`src/rtl/reorder_buffer_pkg.sv`:
```
// reorder_buffer_pkg: shared ROB sizing and entry type codes used by decoder and ROB.
package reorder_buffer_pkg;
  localparam int RB_DEPTH = 16;
  localparam int RB_TAG_W = $clog2(RB_DEPTH);
  localparam int RB_DATA_W = 32;
  typedef enum logic [2:0] {
    T_ALU    = 3'b000,
    T_BRANCH = 3'b001,
    T_STORE  = 3'b010,
    T_LOAD   = 3'b011,
    T_JUMP   = 3'b100
  } rob_type_e;
  function automatic logic writes_rf(rob_type_e t);
    return t == T_ALU || t == T_LOAD || t == T_JUMP;
  endfunction
  function automatic logic is_ctrl(rob_type_e t);
    return t == T_BRANCH || t == T_JUMP;
  endfunction
endpackage

```
`src/rtl/reorder_buffer.sv`:
```
// reorder_buffer: in-order commit buffer with three writeback ports and mispredict flush.
module reorder_buffer
  import reorder_buffer_pkg::*;
#(
  parameter int ROB_DEPTH = RB_DEPTH,
  localparam int TW = $clog2(ROB_DEPTH),
  localparam int DW = RB_DATA_W,
  localparam int CW = $clog2(ROB_DEPTH + 1)
) (
  input  logic          clk,
  input  logic          rst,
  input  logic          rdy,
  input  logic          dec_enable,
  input  logic          dec_ready,
  input  logic [4:0]    dec_rd,
  input  logic [2:0]    dec_type,
  output logic [TW-1:0] rob_tag,
  output logic          rob_is_full,
  input  logic          alu_wb_valid,
  input  logic [TW-1:0] alu_wb_tag,
  input  logic [DW-1:0] alu_wb_value,
  input  logic          lsb_wb_valid,
  input  logic [TW-1:0] lsb_wb_tag,
  input  logic [DW-1:0] lsb_wb_value,
  input  logic          br_wb_valid,
  input  logic [TW-1:0] br_wb_tag,
  input  logic [DW-1:0] br_wb_value,
  input  logic          br_wb_mispredict,
  input  logic [DW-1:0] br_wb_target,
  output logic          rf_commit_valid,
  output logic [4:0]    rf_commit_rd,
  output logic [TW-1:0] rf_commit_tag,
  output logic [DW-1:0] rf_commit_value,
  output logic          store_commit_valid,
  output logic [TW-1:0] store_commit_tag,
  output logic          flush,
  output logic [DW-1:0] flush_pc
);
  logic [TW-1:0] head_q, head_d, tail_q, tail_d;
  logic [CW-1:0] count_q, count_d;
  logic [ROB_DEPTH-1:0] busy_q, busy_d, done_q, done_d, mis_q, mis_d;
  rob_type_e type_q [ROB_DEPTH];
  rob_type_e type_d [ROB_DEPTH];
  logic [4:0] rd_q [ROB_DEPTH];
  logic [4:0] rd_d [ROB_DEPTH];
  logic [DW-1:0] value_q [ROB_DEPTH];
  logic [DW-1:0] value_d [ROB_DEPTH];
  logic [DW-1:0] target_q [ROB_DEPTH];
  logic [DW-1:0] target_d [ROB_DEPTH];
  logic rf_valid_q, rf_valid_d, st_valid_q, st_valid_d, flush_q, flush_d;
  logic [4:0] rf_rd_q, rf_rd_d;
  logic [TW-1:0] rf_tag_q, rf_tag_d, st_tag_q, st_tag_d;
  logic [DW-1:0] rf_value_q, rf_value_d, flush_pc_q, flush_pc_d;
  logic alloc, commit;
  assign rob_tag = tail_q;
  assign rob_is_full = count_q == CW'(ROB_DEPTH);
  always_comb begin
    head_d = head_q;
    tail_d = tail_q;
    count_d = count_q;
    busy_d = busy_q;
    done_d = done_q;
    mis_d = mis_q;
    type_d = type_q;
    rd_d = rd_q;
    value_d = value_q;
    target_d = target_q;
    rf_valid_d = 1'b0;
    rf_rd_d = '0;
    rf_tag_d = '0;
    rf_value_d = '0;
    st_valid_d = 1'b0;
    st_tag_d = '0;
    flush_d = 1'b0;
    flush_pc_d = '0;
    alloc = rdy && dec_enable && !rob_is_full;
    commit = rdy && busy_q[head_q] && done_q[head_q];
    if (rdy) begin
      if (alu_wb_valid && busy_q[alu_wb_tag]) begin
        done_d[alu_wb_tag] = 1'b1;
        value_d[alu_wb_tag] = alu_wb_value;
      end
      if (lsb_wb_valid && busy_q[lsb_wb_tag]) begin
        done_d[lsb_wb_tag] = 1'b1;
        value_d[lsb_wb_tag] = lsb_wb_value;
      end
      if (br_wb_valid && busy_q[br_wb_tag]) begin
        done_d[br_wb_tag] = 1'b1;
        value_d[br_wb_tag] = br_wb_value;
        mis_d[br_wb_tag] = br_wb_mispredict;
        target_d[br_wb_tag] = br_wb_target;
      end
      if (commit) begin
        busy_d[head_q] = 1'b0;
        done_d[head_q] = 1'b0;
        head_d = head_q + 1'b1;
        rf_valid_d = writes_rf(type_q[head_q]) && rd_q[head_q] != 5'd0;
        rf_rd_d = rf_valid_d ? rd_q[head_q] : '0;
        rf_tag_d = rf_valid_d ? head_q : '0;
        rf_value_d = rf_valid_d ? value_q[head_q] : '0;
        st_valid_d = type_q[head_q] == T_STORE;
        st_tag_d = st_valid_d ? head_q : '0;
        flush_d = is_ctrl(type_q[head_q]) && mis_q[head_q];
        flush_pc_d = flush_d ? target_q[head_q] : '0;
      end
      if (alloc) begin
        busy_d[tail_q] = 1'b1;
        done_d[tail_q] = dec_ready;
        mis_d[tail_q] = 1'b0;
        type_d[tail_q] = rob_type_e'(dec_type);
        rd_d[tail_q] = dec_rd;
        value_d[tail_q] = '0;
        target_d[tail_q] = '0;
        tail_d = tail_q + 1'b1;
      end
      count_d = count_q + CW'(alloc) - CW'(commit);
      // A mispredict squashes everything younger, including this cycle's allocation.
      if (flush_d) begin
        busy_d = '0;
        done_d = '0;
        head_d = '0;
        tail_d = '0;
        count_d = '0;
      end
    end
  end
  always_ff @(posedge clk) begin
    if (rst) begin
      head_q <= '0;
      tail_q <= '0;
      count_q <= '0;
      busy_q <= '0;
      done_q <= '0;
      mis_q <= '0;
      rf_valid_q <= 1'b0;
      rf_rd_q <= '0;
      rf_tag_q <= '0;
      rf_value_q <= '0;
      st_valid_q <= 1'b0;
      st_tag_q <= '0;
      flush_q <= 1'b0;
      flush_pc_q <= '0;
    end else begin
      head_q <= head_d;
      tail_q <= tail_d;
      count_q <= count_d;
      busy_q <= busy_d;
      done_q <= done_d;
      mis_q <= mis_d;
      rf_valid_q <= rf_valid_d;
      rf_rd_q <= rf_rd_d;
      rf_tag_q <= rf_tag_d;
      rf_value_q <= rf_value_d;
      st_valid_q <= st_valid_d;
      st_tag_q <= st_tag_d;
      flush_q <= flush_d;
      flush_pc_q <= flush_pc_d;
    end
    type_q <= type_d;
    rd_q <= rd_d;
    value_q <= value_d;
    target_q <= target_d;
  end
  assign rf_commit_valid = rf_valid_q;
  assign rf_commit_rd = rf_rd_q;
  assign rf_commit_tag = rf_tag_q;
  assign rf_commit_value = rf_value_q;
  assign store_commit_valid = st_valid_q;
  assign store_commit_tag = st_tag_q;
  assign flush = flush_q;
  assign flush_pc = flush_pc_q;
endmodule

```
`config.mk`:
```
export PLATFORM = asap7
export DESIGN_NAME = reorder_buffer
export DESIGN_NICKNAME = d
export VERILOG_FILES = /design/src/rtl/reorder_buffer_pkg.sv /design/src/rtl/reorder_buffer.sv
export SDC_FILE = /design/constraint.sdc
export NUM_CORES = 2
export LEC_CHECK = 0
export BUFFER_PORTS_ARGS = -buffer_cell BUFx2_ASAP7_75t_R
export CAP_MARGIN = 20
export CORE_MARGIN = 1.5
export CORE_UTILIZATION = 45
export CORNER = WC
export DETAILED_ROUTE_END_ITERATION = 7
export PLACE_DENSITY = 0.71
export SETUP_SLACK_MARGIN = 15.0
export SYNTH_ARGS = -nofsm -noshare
export SYNTH_HDL_FRONTEND = slang
export SYNTH_SLANG_ARGS = --single-unit
```
`constraint.sdc`:
```
# times in ps, capacitances in fF
create_clock -name clk -period 710 [get_ports clk]
set_clock_uncertainty 5 [all_clocks]
set_input_delay 142 -clock clk [delete_from_list [all_inputs] [get_ports clk]]
set_output_delay 142 -clock clk [all_outputs]
set_load 2 [all_outputs]
```
==> flow_metrics.py <==
metrics = {
    "clock_tree": {
        "cts-htree-levels": 3,
        "cts-hold-fix-buffers": 0,
        "path_clk_slew_ps": 22,
        "clockRootBuffer": "BUFx16f",
        "cts.sinks": 1293,
        "clockBufferDepth": 3,
        "cts_tree": "done",
        "cts_buffers": 77,
        "clkLatencyLatePin_ps": 142,
    },
    "drt": {
        "wl_m2_um": 11240,
        "via_count": 93772,
        "drc": 0,
        "firstDrtPassIters": 6,
        "drt-initial-drc-count": 2611,
        "vias_per_cell": 9.766,
        "wire_per_inst_um": 3.750,
        "wl_m3_um": 17140,
        "drtAntennaViolNets": 0,
        "wirelength_um": 36010,
        "wl_m4_um": 5945,
    },
    "yosys": {
        "synthCells": 9314,
        "synth.avg_cell_area_um2": 0.1223,
        "synthFlopType": "DFFHQNx1",
        "synth_cell_types": 39,
        "synth_area_mm2": 0.001139,
        "ys_ff_latch": 1293,
        "ys_seq_area_share_pct": 33.09,
        "synth_warnings": 1,
        "syn_nets": 9472,
        "async_flop_share_pct": 0,
    },
    "sta": {
        "fmax_mhz": 1401,
        "hold_slack_ps": 53.75,
        "finalHoldViolations": 0,
        "finalSetupViolations": 2,
        "min_period_over_period_pct": 100.5,
        "drv_slew": 21,
        "min_period_ps": 713.7,
        "rsz0062_at_grt": "yes",
        "setup_slack_ps": -3.700,
        "worstMarginPinSlew_ps": 336.3,
        "relSlewSlack_pct": -5.080,
    },
    "final_layout": {
        "final_cell_mix": "NAND2x1, DFFHQNx1, OA211x2",
        "multi_input_area_um2": 646.5,
        "stdcell_count": 9602,
        "fin_nets": 9140,
        "regArea_um2": 377.2,
        "syn_to_final_growth_pct": 3.780,
        "fin_area_mm2": 0.001182,
        "drive_above_1_share_pct": 30.47,
        "antenna_cells": 0,
        "layout_commonest_cell": "NAND2x1",
        "nFillCells": 12022,
    },
    "placement": {
        "dpl-instance-area_mm2": 0.001136,
        "place_hpwl_um": 22870,
        "placed_cells": 9450,
        "place_ws_ps": 12.85,
        "place_congestion": 0.6238,
        "port_buffers": 241,
    },
    "global_routing": {
        "grt_usage_pct": 14.47,
        "grt_pass1_wl_um": 50840,
        "grt_max_degree": 103,
        "grt_pass1_vias": 80515,
        "grt_remaining_overflow": 0,
    },
    "power_and_ir_drop": {
        "p_sw_share_pct": 26.39,
        "ir_drop_mv": 2.542,
        "p_switching_mw": 1.346,
        "pwr-share-comb_pct": 21.3,
        "leakage_nw": 15630,
        "powerDensity_mw_per_mm2": 4314,
        "pwr-share-clk_pct": 32.5,
        "pwr-share-seq_pct": 46.1,
        "intPower_mw": 3.740,
    },
    "die": {
        "num_io_pins": 242,
        "fp.dieW_um": 53.32,
        "initial_utilization_pct": 45.37,
        "core_region_area_mm2": 0.002511,
        "die_h_um": 53.32,
        "std_cell_rows": 185,
        "die_area_mm2": 0.002843,
    },
    "setup_path": {
        "start_kind": "flip-flop",
        "crit_type": "flip-flop to flip-flop",
        "critPathMaxStageDelay_ps": 120,
        "ff2ff_setup_slack_ps": -4,
        "worst_path_max_delay_cell": "DFFHQNx3",
        "crit_top_cell": "BUFx6f",
        "end_kind": "flip-flop",
        "path_delay_family": "buffers and inverters",
        "required_ps": 815,
        "critPathArrivalTime_ps": 819,
        "path_max_fanout": 102,
        "path_buf_inv": 4,
        "worstPathCellList": "BUFx6f -> BUFx2 -> BUFx6f -> BUFx12f -> NAND2x1 -> OA211x2 -> OR3x1 -> AND3x1 -> OA21x2",
    },
    "flow_run": {
        "max_cap_viol_count": 0,
    },
    "status": {
        "status": "finished, violations left",
        "violations": "max-slew violations, negative setup slack",
    },
    "worst_hold_path": {
        "worst_hold_path_type": "primary input to flip-flop",
    },
}
repair_timing:
action | 4_1_cts | 5_1_grt
gates cloned | 3 | 0
setup endpoints to repair | 23 | 89
setup buffers | 5 | 2
pin swaps | 4 | 7
resized for setup | 7 | 14
registers in the layout, summed over array words and instances (netlist names):
| name | flops |
|---|---|
| rf_commit_rd | 5 |
| store_commit_tag | 4 |
| target_q | 512 |
| rf_commit_tag | 4 |
| flush | 1 |
| flush_pc | 32 |
| done_q | 16 |
| type_q | 48 |
| count_q | 5 |
| mis_q | 16 |
| rf_commit_value | 32 |
| rd_q | 80 |
| busy_q | 16 |
| rob_tag | 4 |
| value_q | 512 |
| store_commit_valid | 1 |
| head_q | 4 |
| rf_commit_valid | 1 |
power groups by stage:
stage	logic, mW	registers, mW	clock network, mW
floorplan	0.972	2.38	0
global placement	1.05	2.40	0
detailed placement	1.07	2.40	0
CTS	1.08	2.35	1.65
global route	1.13	2.37	1.71
finish	1.09	2.35	1.66
metal layers:
layer,part of all wire [%],track usage [%],up-vias
M7,0.044,0.05038,-
M6,0.24,0.1647,10
M5,4.4,4.003,54
M4,17,5.046,1144
M3,48,29.20,9141
M2,31,32.13,51316
M1,-,-,32107
final timing paths:
check,startpoint,endpoint,depth (start not counted)
worst max register to register,head_q[1],rf_commit_value[2],9
worst max-delay path,head_q[1],rf_commit_value[2],9
worst min register to register,value_q[447],value_q[447],1
worst min-delay path,br_wb_target[24],target_q[472],3
Yosys cell counts (all sizes together) (2+ instances only):
| cell type | instances | share of area (%) |
|---|---|---|
| NAND2 | 1401 | 11 |
| DFFHQN | 1293 | 33 |
| OA211 | 1263 | 13 |
| BUF | 1081 | 7.1 |
| OAI22 | 847 | 11 |
| INV | 804 | 3.1 |
| AO21 | 637 | 4.9 |
| OA21 | 439 | 3.9 |
| OR3 | 336 | 2.6 |
| NOR2 | 333 | 2.6 |
| AND3 | 243 | 1.9 |
| AND2 | 169 | 1.3 |
| OAI21 | 163 | 1.7 |
| AO221 | 73 | 0.93 |
| AOI21 | 66 | 0.68 |
| OR4 | 33 | 0.30 |
| AO22 | 31 | 0.38 |
| AND4 | 28 | 0.25 |
| AO32 | 19 | 0.19 |
| OR2 | 15 | 0.12 |
| OR5 | 13 | 0.13 |
| AND5 | 6 | 0.077 |
| AOI211 | 5 | 0.077 |
| XNOR2 | 5 | 0.070 |
| OA33 | 4 | 0.051 |
| OA31 | 3 | 0.058 |
| NAND3 | 2 | 0.028 |
area by class of cell:
class,count,area share [%]
Tap cell,557,1.374
Clock inverter,28,0.4686
Multi-Input combinational cell,6136,54.68
Clock buffer,114,3.291
Sequential cell,1293,31.90
Timing Repair Buffer,670,5.300
Inverter,804,2.990
cell families (layout without fill, tap and decap cells):
logic type      Yosys count  in the layout  share of synthesized area (%)
simple gates           2579           2579                          19.98
flops                  1293           1293                          33.09
xor+xnor                  6              6                        0.08446
buf+inv                1885           1616                          10.20
fa+ha+maj                 1              1                        0.01792
compound gates         3550           3550                          36.63
per-stage QoR:
step                      setup TNS, ps  power [mW]  utilization, %
final                            -7.391       5.101           47.08
after floorplan                       0       3.348               -
after detailed placement              0       3.473           45.24
after global placement                0       3.447           45.24
after global routing             -7.443       5.205           47.08
after CTS                             0       5.079           47.05
tightest hold or removal path: cells and delay by family:
kind                   cells  cell delay (ps)
AO/OA/AOI/OAI              1               21
AND/OR/NAND/NOR            1               31
buffers and inverters      1               23
(Power assumes the default switching activity.)
